--- src/rtl/tv80_bus_tracer.sv ---
// tv80_bus_tracer
//   Passive observer on the tv80s bus pins. Each completed bus cycle becomes a
//   record {kind[2:0], addr[15:0], data[7:0], ts[TS_W-1:0]}. Records are queued
//   in a DEPTH-entry FIFO and drained over a valid/ready port. An instruction
//   counter treats DD/FD/CB/ED prefixes as part of the instruction they precede.
// Ports
//   clk, reset_n           core clock, asynchronous active-low reset
//   cen                    clock enable; the bus is sampled only when cen=1
//   m1_n .. rfsh_n, A      core bus strobes and address
//   di / dout              read data into the core / write data out of it
//   rec_valid/ready/data   record FIFO head, popped on valid & ready
//   overflow, drop_cnt     sticky drop flag, saturating drop counter
//   inst_cnt               instructions started (wraps)
// Kind codes: 0 OPFETCH, 1 MEMRD, 2 MEMWR, 3 IORD, 4 IOWR, 5 INTACK.
module tv80_bus_tracer #(
  parameter int unsigned DEPTH = 16,
  parameter int unsigned TS_W  = 16
) (
  input  logic              clk,
  input  logic              reset_n,
  input  logic              cen,
  input  logic              m1_n,
  input  logic              mreq_n,
  input  logic              iorq_n,
  input  logic              rd_n,
  input  logic              wr_n,
  input  logic              rfsh_n,
  input  logic [15:0]       A,
  input  logic [7:0]        di,
  input  logic [7:0]        dout,
  output logic              rec_valid,
  input  logic              rec_ready,
  output logic [26+TS_W:0]  rec_data,
  output logic              overflow,
  output logic [7:0]        drop_cnt,
  output logic [15:0]       inst_cnt
);

  localparam int unsigned REC_W = 27 + TS_W;
  localparam int unsigned AW    = (DEPTH > 1) ? $clog2(DEPTH) : 1;
  localparam int unsigned CW    = AW + 1;
  localparam logic [CW-1:0] FULL_CNT = CW'(DEPTH);

  typedef enum logic [2:0] {
    K_OP   = 3'd0,
    K_MRD  = 3'd1,
    K_MWR  = 3'd2,
    K_IORD = 3'd3,
    K_IOWR = 3'd4,
    K_INTA = 3'd5,
    K_NONE = 3'd7
  } kind_t;

  typedef enum logic [1:0] {
    S_IDLE,
    S_ACTIVE,
    S_COMMIT
  } state_t;

  state_t            state;
  kind_t             cur_kind;
  logic [15:0]       cur_addr;
  logic [7:0]        cur_data;
  logic [TS_W-1:0]   cur_ts;
  logic [TS_W-1:0]   ts;
  logic              prefix_pend;

  kind_t             samp_kind;
  logic [7:0]        samp_data;
  logic              push_req;
  logic              push_ok;
  logic              pop;
  logic              full;
  logic              start_rec;
  logic [REC_W-1:0]  push_rec;

  logic [REC_W-1:0]  mem [DEPTH];
  logic [AW-1:0]     wr_ptr;
  logic [AW-1:0]     rd_ptr;
  logic [CW-1:0]     count;

  // Bus decode in priority order; refresh cycles are never recorded.
  always_comb begin
    samp_kind = K_NONE;
    if (rfsh_n) begin
      if (!m1_n && !iorq_n)                samp_kind = K_INTA;
      else if (!m1_n && !mreq_n && !rd_n)  samp_kind = K_OP;
      else if (!mreq_n && !rd_n)           samp_kind = K_MRD;
      else if (!mreq_n && !wr_n)           samp_kind = K_MWR;
      else if (!iorq_n && !rd_n)           samp_kind = K_IORD;
      else if (!iorq_n && !wr_n)           samp_kind = K_IOWR;
    end
    samp_data = (samp_kind == K_MWR || samp_kind == K_IOWR) ? dout : di;
  end

  always_comb begin
    push_req  = 1'b0;
    start_rec = 1'b0;
    if (cen) begin
      unique case (state)
        S_IDLE: begin
          start_rec = (samp_kind != K_NONE);
        end
        S_ACTIVE: begin
          // A change of kind with no idle gap closes the old record and opens a new one.
          push_req  = (samp_kind != K_NONE) && (samp_kind != cur_kind);
          start_rec = push_req;
        end
        S_COMMIT: begin
          push_req  = 1'b1;
          start_rec = (samp_kind != K_NONE);
        end
        default: ;
      endcase
    end
    push_rec = {cur_kind, cur_addr, cur_data, cur_ts};
    full     = (count == FULL_CNT);
    pop      = rec_valid && rec_ready;
    push_ok  = push_req && (!full || pop);
  end

  // Cycle-assembly FSM, timestamp and instruction counter; frozen while cen=0.
  always_ff @(posedge clk or negedge reset_n) begin
    if (!reset_n) begin
      state       <= S_IDLE;
      cur_kind    <= K_OP;
      cur_addr    <= '0;
      cur_data    <= '0;
      cur_ts      <= '0;
      ts          <= '0;
      prefix_pend <= 1'b0;
      inst_cnt    <= '0;
    end else if (cen) begin
      ts <= ts + 1'b1;

      unique case (state)
        S_IDLE:   state <= (samp_kind != K_NONE) ? S_ACTIVE : S_IDLE;
        S_ACTIVE: state <= (samp_kind == K_NONE) ? S_COMMIT : S_ACTIVE;
        S_COMMIT: state <= (samp_kind != K_NONE) ? S_ACTIVE : S_IDLE;
        default:  state <= S_IDLE;
      endcase

      if (start_rec) begin
        cur_kind <= samp_kind;
        cur_addr <= A;
        cur_data <= samp_data;
        cur_ts   <= ts;
      end else if (state == S_ACTIVE && samp_kind == cur_kind) begin
        // Last asserted sample wins, so late-settling read data is captured.
        cur_data <= samp_data;
      end

      // Counted on every push attempt, so dropped records still count.
      if (push_req) begin
        if (cur_kind == K_OP) begin
          if (!prefix_pend) inst_cnt <= inst_cnt + 16'd1;
          prefix_pend <= (cur_data == 8'hDD) || (cur_data == 8'hFD) ||
                         (cur_data == 8'hCB) || (cur_data == 8'hED);
        end else if (cur_kind == K_INTA) begin
          prefix_pend <= 1'b0;
        end
      end
    end
  end

  // FIFO control. Pops follow the consumer handshake independently of cen.
  always_ff @(posedge clk or negedge reset_n) begin
    if (!reset_n) begin
      wr_ptr   <= '0;
      rd_ptr   <= '0;
      count    <= '0;
      overflow <= 1'b0;
      drop_cnt <= '0;
    end else begin
      if (push_ok) wr_ptr <= wr_ptr + 1'b1;
      if (pop)     rd_ptr <= rd_ptr + 1'b1;
      unique case ({push_ok, pop})
        2'b10:   count <= count + 1'b1;
        2'b01:   count <= count - 1'b1;
        default: count <= count;
      endcase
      if (push_req && !push_ok) begin
        overflow <= 1'b1;
        if (drop_cnt != 8'hFF) drop_cnt <= drop_cnt + 8'd1;
      end
    end
  end

  // Storage carries no reset; the head is masked to zero while empty.
  always_ff @(posedge clk) begin
    if (push_ok) mem[wr_ptr] <= push_rec;
  end

  always_comb begin
    rec_valid = (count != '0);
    rec_data  = rec_valid ? mem[rd_ptr] : '0;
  end

endmodule

--- config.mk ---
export PLATFORM = ihp-sg13g2
export DESIGN_NAME = tv80_bus_tracer
export DESIGN_NICKNAME = d
export VERILOG_FILES = /design/src/rtl/tv80_bus_tracer.sv
export SDC_FILE = /design/constraint.sdc
export NUM_CORES = 1
export LEC_CHECK = 0
export BUFFER_PORTS_ARGS = -buffer_cell sg13g2_buf_2
export CORE_MARGIN = 17
export CORE_UTILIZATION = 50
export CTS_CLUSTER_DIAMETER = 60
export DETAILED_ROUTE_END_ITERATION = 6
export GPL_ROUTABILITY_DRIVEN = 0
export PLACE_DENSITY_LB_ADDON = 0.15
export SLEW_MARGIN = 40
export SYNTH_ARGS = -nofsm -noshare
export SYNTH_HDL_FRONTEND = slang
export SYNTH_SLANG_ARGS = --single-unit
--- constraint.sdc ---
create_clock -name clk -period 2.7 [get_ports clk]
set_input_delay 0.405 -clock clk [delete_from_list [all_inputs] [get_ports clk]]
set_output_delay 0.405 -clock clk [all_outputs]
set_load 0.01 [all_outputs]
==> results of run 1 <==
-- per-layer routing --
layer   global-route usage [%]  part of all wire, %  wire, um
Metal5                       0               0.0017         2
Metal4                 0.07152                  1.1      1283
Metal3                   16.48                   47     55040
Metal2                   22.92                   52     61700
-- cells by family after synthesis --
| kind of cell | after synthesis |
|---|---|
| buf+inv | 287 |
| flops | 788 |
| other cells | 1 |
| mux | 960 |
| compound gates | 22 |
| xor+xnor | 52 |
| simple gates | 170 |
-- critical path: cells and delay by family, from the launching register on --
kind / cells / cell delay [ns]
buf+inv: 4 / 0.83
mux: 2 / 0.45
flops: 1 / 0.37
simple gates: 1 / 0.08
-- flip-flops by register name, indices dropped and copies added (netlist names) --
| signal | cells |
|---|---|
| cur_kind | 3 |
| ts | 16 |
| drop_cnt | 8 |
| count | 5 |
| wr_ptr | 4 |
| rd_ptr | 4 |
| state | 2 |
| cur_addr | 16 |
| prefix_pend | 1 |
| cur_ts | 16 |
| overflow | 1 |
| inst_cnt | 16 |
| cur_data | 8 |
| mem | 688 |
-- synth_stat cells (13+ instances only) --
cell | instances | area (um^2)
buf_1 | 180 | 1306
xnor2_1 | 39 | 566.1
dfrbpq_1 | 788 | 38600
mux2_1 | 745 | 13520
nand2_1 | 19 | 137.9
buf_2 | 15 | 136.1
nand4_1 | 25 | 272.2
inv_1 | 14 | 76.20
xor2_1 | 13 | 188.7
and2_1 | 51 | 462.7
nand3_1 | 28 | 254.0
mux4_1 | 215 | 8192
buf_8 | 53 | 1250
buf_4 | 25 | 362.9
-- metrics by stage --
stage | setup slack, ns | power, uW | util (%) | hold slack (ns)
final | 0.1989 | 38850 | 59.84 | 0.2429
after global routing | 0.02892 | 40080 | 59.84 | 0.1605
after CTS | 0.1345 | 39050 | 59.84 | 0.1622
after detailed placement | 0.07454 | 28300 | 55.08 | 0.2766
after global placement | 0.09443 | 28130 | 55.08 | 0.2699
after floorplan | 0.6948 | 26340 | - | 0.2600
-- worst paths after layout --
check / from / end / slack [ns] / cells after the start
hold / removal: A[1] / cur_addr[1]$_DFFE_PN0P_ / 0.24 / 2
max in group asynchronous: reset_n / inst_cnt[4]$_DFFE_PN0P_ / 1.68 / 4
min in group asynchronous: reset_n / drop_cnt[6]$_DFFE_PN0P_ / 0.37 / 1
hold reg to reg: inst_cnt[15]$_DFFE_PN0P_ / inst_cnt[15]$_DFFE_PN0P_ / 0.28 / 1
setup reg to reg: cur_kind[1]$_DFFE_PN0P_ / inst_cnt[11]$_DFFE_PN0P_ / 0.56 / 7
setup / recovery: rd_ptr[1]$_DFFE_PN0P_ / rec_data[14] / 0.20 / 7
-- layout make-up --
type,instances,area [um^2],area share [%]
repair buffers,446,3787,4.856
inverters,14,76.20,0.09773
multi-input cells,1204,24320,31.19
flip-flops and latches,788,38600,49.51
clock buffers,135,5993,7.685
clock inverters,31,203.2,0.2606
tie cells,688,4993,6.403
-- power by group --
group	total, uW	internal [uW]	switching [uW]
Clock	10700	7130	3580
Combinational	8190	5260	2930
Sequential	19900	19000	976
Total	38800	31400	7480
==> impl_metrics.toml, run 1 <==
[run_status]
outcome = "finished with violations"
violations = "max-fanout violations"

[routing]
dr.first_iter.drc_count = 771
drc = 0
via_per_inst = 6.084
via_count = 20110
wl_um = 118000
drt_pass1_iterations = 5
wl_per_cell_um = 35.70
ant_nets = 0

[setup_path]
critPathArrivalTime_ns = 2.10
cp-start-kind = "flip-flop"
slowest_delay_ns = 0.37
cp_max_fo = 8
critPathKind = "flip-flop to primary output"
worstPathCellList = "buf_4 > buf_1 > buf_1 > mux4_1 > mux4_1 > and2_1 > buf_2"
worstSetupEndpointType = "primary output"
critPathSlowestCell = "dfrbpq_1"
worstPathRequired_ns = 2.30

[placed_design]
dpl-instance-area_um2 = 71780
hpwl_um = 86760
portBuffers = 110
dp.cells = 3140

[clock_tree]
cts_resized = 0
cts_max_path_buffers = 3
cts_hold_buf = 0
cts_setup_buffers = 0
cts_buffers = 124
cts.sinks = 788
cts-root-buf = "buf_16"
tritoncts = "done"
clk_latency_ns = 0.36
clk_pin_slew_ns = 0.02
ctsHtreeMaxLevel = 4

[global_routing]
grt.total_usage_pct = 9.718
grt_pass1_vias = 22660
grt.overflow.total = 0
grt_pass1_wl_um = 178700
grt_antenna_before_repair = 0
grt_max_degree = 17

[power]
power_leakage_uw = 3.858
power_density_nw_per_um2 = 498.2
ir_worst_vdd_mv = 6.739

[timing]
setup_tns_ns = 0
finalSetupViolCount = 0
clock_skew_ns = 0.01250
slew_violations = 0
fmax_ghz = 0.3998
drv_fanout = 1
hold_violations = 0
fin_crit_ns = 2.501
worstMarginPinSlew_ns = 0.5617
fin_crit_sh_pct = 92.63
slew_headroom_pct = 77.60
rsz0062_at_grt = "false"

[yosys]
synth.distinct_cells = 31
yosys_warnings = 1
yosys.area_share.simple_pct = 2.461
synth_flop_cell = "dfrbpq_1"
syn_area_um2 = 66060
syn_inst = 2280
synthMuxAreaShare_pct = 32.86
seq_area_frac_synth_pct = 58.43
synth_compound_area_share_pct = 0.3515
syn-mean-instance-area_um2 = 28.98
synthXorXnorAreaFrac_pct = 1.143
synth_comb_area_leader = "multiplexers"
ys_seq_elements = 788

[die]
die_x_um = 397.5
io-pin-count = 111
placementRows = 95
initial_core_util_pct = 50.70
dieArea_um2 = 158000
coreArea_um2 = 130300
tap_cells = 0
fp.dieH_um = 397.5

[final_layout]
n_fill_cell = 6004
layoutNonFillerInstCount = 3306
diodes = 0
areaGrowthSynthToFinish_pct = 18.03
fin_area_um2 = 77980
drive_gt1_share_pct = 10.25
final_cell_mix = "dfrbpq_1 (788), mux2_1 (745), tiehi (688), buf_1 (257), mux4_1 (215)"
nNetsFinal = 3308
final_common_cell = "dfrbpq_1"

[job]
maxCapViolCount = 0

[min_path]
min_path_type = "input pin to flip-flop"
Power figures use the tool's default switching activity.
==> inputs of run 2 (changes only) <==
--- a/config.mk
+++ b/config.mk
@@ -8,6 +8,7 @@
 export BUFFER_PORTS_ARGS = -buffer_cell sg13g2_buf_2
 export CORE_MARGIN = 17
 export CORE_UTILIZATION = 50
+export CTS_BUF_LIST = sg13g2_buf_8
 export CTS_CLUSTER_DIAMETER = 60
 export DETAILED_ROUTE_END_ITERATION = 6
 export GPL_ROUTABILITY_DRIVEN = 0
==> run 2 against run 1 <==
Critical endpoint is now rec_data[1]; the run still ends with max-fanout violations unresolved; power shrank 10%; non-clock buffer count is the same; wire length shrank 0.52%; die area is the same; via count shrank 0.50%; critical path depth shrank 1; cell area shrank 3.6%; clock-buffer cell count is the same; cell count is the same; clock power shrank 37%; global-route usage shrank 0.061 points; combinational power is essentially flat.
==> impl_metrics.toml, run 2 (synthesis results as in run 1) <==
[routing]
wl_per_cell_um = 35.52
drc = 0
wl_um = 117400
ant_nets = 0
wl_metal2_um = 61630
via_count = 20010
drt_pass1_iterations = 4
dr.first_iter.drc_count = 778
dr_wl_metal3_um = 54970
via_per_inst = 6.054
metal4WireLength_um = 820

[setup_path]
slowest_delay_ns = 0.35
r2r_end = "inst_cnt[11]$_DFFE_PN0P_"
critPathSlowestCell = "buf_1"
critPathArrivalTime_ns = 2.03
crit_family = "buffers and inverters"
cp_common_cell = "mux4_1"
cp_max_fo = 8
worstPathRequired_ns = 2.30
path_buf_inv = 3
regToRegSetupSlack_ns = 0.56
r2r_start = "cur_kind[1]$_DFFE_PN0P_"
worstSetupEndpointType = "primary output"
worstPathCellList = "buf_8 > buf_1 > mux4_1 > mux4_1 > and2_1 > buf_2"
critPathKind = "flip-flop to primary output"
r2r_cells = 7
cp-start-kind = "flip-flop"

[final_layout]
final_common_cell = "dfrbpq_1"
multiInputGateArea_um2 = 24320
n_fill_cell = 6273
largest_register = "mem"
largest_register_ffs = 688
drive_gt1_share_pct = 10.28
regArea_um2 = 38610
nNetsFinal = 3308
final_cell_mix = "dfrbpq_1 (787), mux2_1 (745), tiehi (688), buf_1 (257), mux4_1 (215)"
areaGrowthSynthToFinish_pct = 13.78
diodes = 0
final_core_util_pct = 57.69

[placed_design]
dp_slack_ns = 0.07454
portBuffers = 110
hpwl_um = 86760

[timing]
clock_skew_ns = 0.01038
rsz0062_at_grt = "false"
hold_violations = 0
slew_headroom_pct = 77.60
fin_crit_sh_pct = 90.07
setup_tns_ns = 0
fin_crit_ns = 2.432
finalSetupViolCount = 0
slew_violations = 0
setup_ws_ns = 0.2681
worstMarginPinSlew_ns = 0.5617
drv_fanout = 1
fmax_ghz = 0.4112

[die]
fp.dieH_um = 397.5
placementRows = 95
io-pin-count = 111
coreArea_um2 = 130300
die_x_um = 397.5
tap_cells = 0
dieArea_um2 = 158000
initial_core_util_pct = 50.70

[clock_tree]
cts_setup_buffers = 0
clk_pin_slew_ns = 0.03
ctsHtreeMaxLevel = 4
cts_buffers = 124
cts-root-buf = "buf_8"
cts_resized = 0
tritoncts = "done"
cts.sinks = 788
clk_latency_ns = 0.40
cts_max_path_buffers = 3
cts_hold_buf = 0

[global_routing]
grt_max_degree = 17
grt_pass1_vias = 22610
grt.total_usage_pct = 9.658
grt_pass1_wl_um = 177700
grt.overflow.total = 0
grt_antenna_before_repair = 0

[power]
power_leakage_uw = 3.935
ir_worst_vdd_mv = 20.08
fin_total_pwr_uw = 34790
power_density_nw_per_um2 = 462.8

[min_path]
min_from = "A[1]"
hold_end = "cur_addr[1]$_DFFE_PN0P_"
min_path_type = "input pin to flip-flop"
whs_path_depth = 2

[job]
maxCapViolCount = 0

[run_status]
outcome = "finished with violations"
violations = "max-fanout violations"
-- run 2: per-stage QoR --
| step | instances | hold WS (ns) | area (um^2) |
|---|---|---|---|
| floorplan | 2967 | 0.2600 | 71050 |
| CTS | 3306 | 0.1309 | 75170 |
| detailed placement | 3140 | 0.2766 | 71780 |
| global route | 3306 | 0.1218 | 75170 |
| global placement | 3140 | 0.2699 | 71780 |
| finish | 3306 | 0.1972 | 75170 |
-- run 2: layout make-up --
type | instances | area share [%]
Inverter | 14 | 0.1014
Clock buffer | 135 | 4.236
Sequential cell | 788 | 51.36
Multi-Input combinational cell | 1204 | 32.36
Clock inverter | 31 | 0.2703
Tie cell | 688 | 6.643
Timing Repair Buffer | 446 | 5.037
-- run 2: power breakdown --
part | internal, uW | switching (uW) | total, uW
clock network | 3720 | 2990 | 6710
registers | 18900 | 971 | 19900
logic | 5260 | 2920 | 8190
-- run 2: metal layers --
layer,vias up,GRT usage (%),part of all wire [%]
Metal3,107,16.43,47
Metal1,10540,-,-
Metal2,9371,22.78,52
Metal5,-,0,0
Metal4,0,0,0.70
-- run 2: how the worst max path moves through the flow --
stage,startpoint,end,slack [ns],cells past startpoint
floorplan,iorq_n,mem[15][10]$_DFFE_PP_,0.69,14
global placement,rd_n,mem[5][15]$_DFFE_PP_,0.09,11
detailed placement,rd_n,mem[5][12]$_DFFE_PP_,0.07,11
CTS,rd_ptr[1]$_DFFE_PN0P_,rec_data[14],0.08,7
global route,rd_ptr[0]$_DFFE_PN0P_,rec_data[1],0.05,6
finish,rd_ptr[0]$_DFFE_PN0P_,rec_data[1],0.27,6
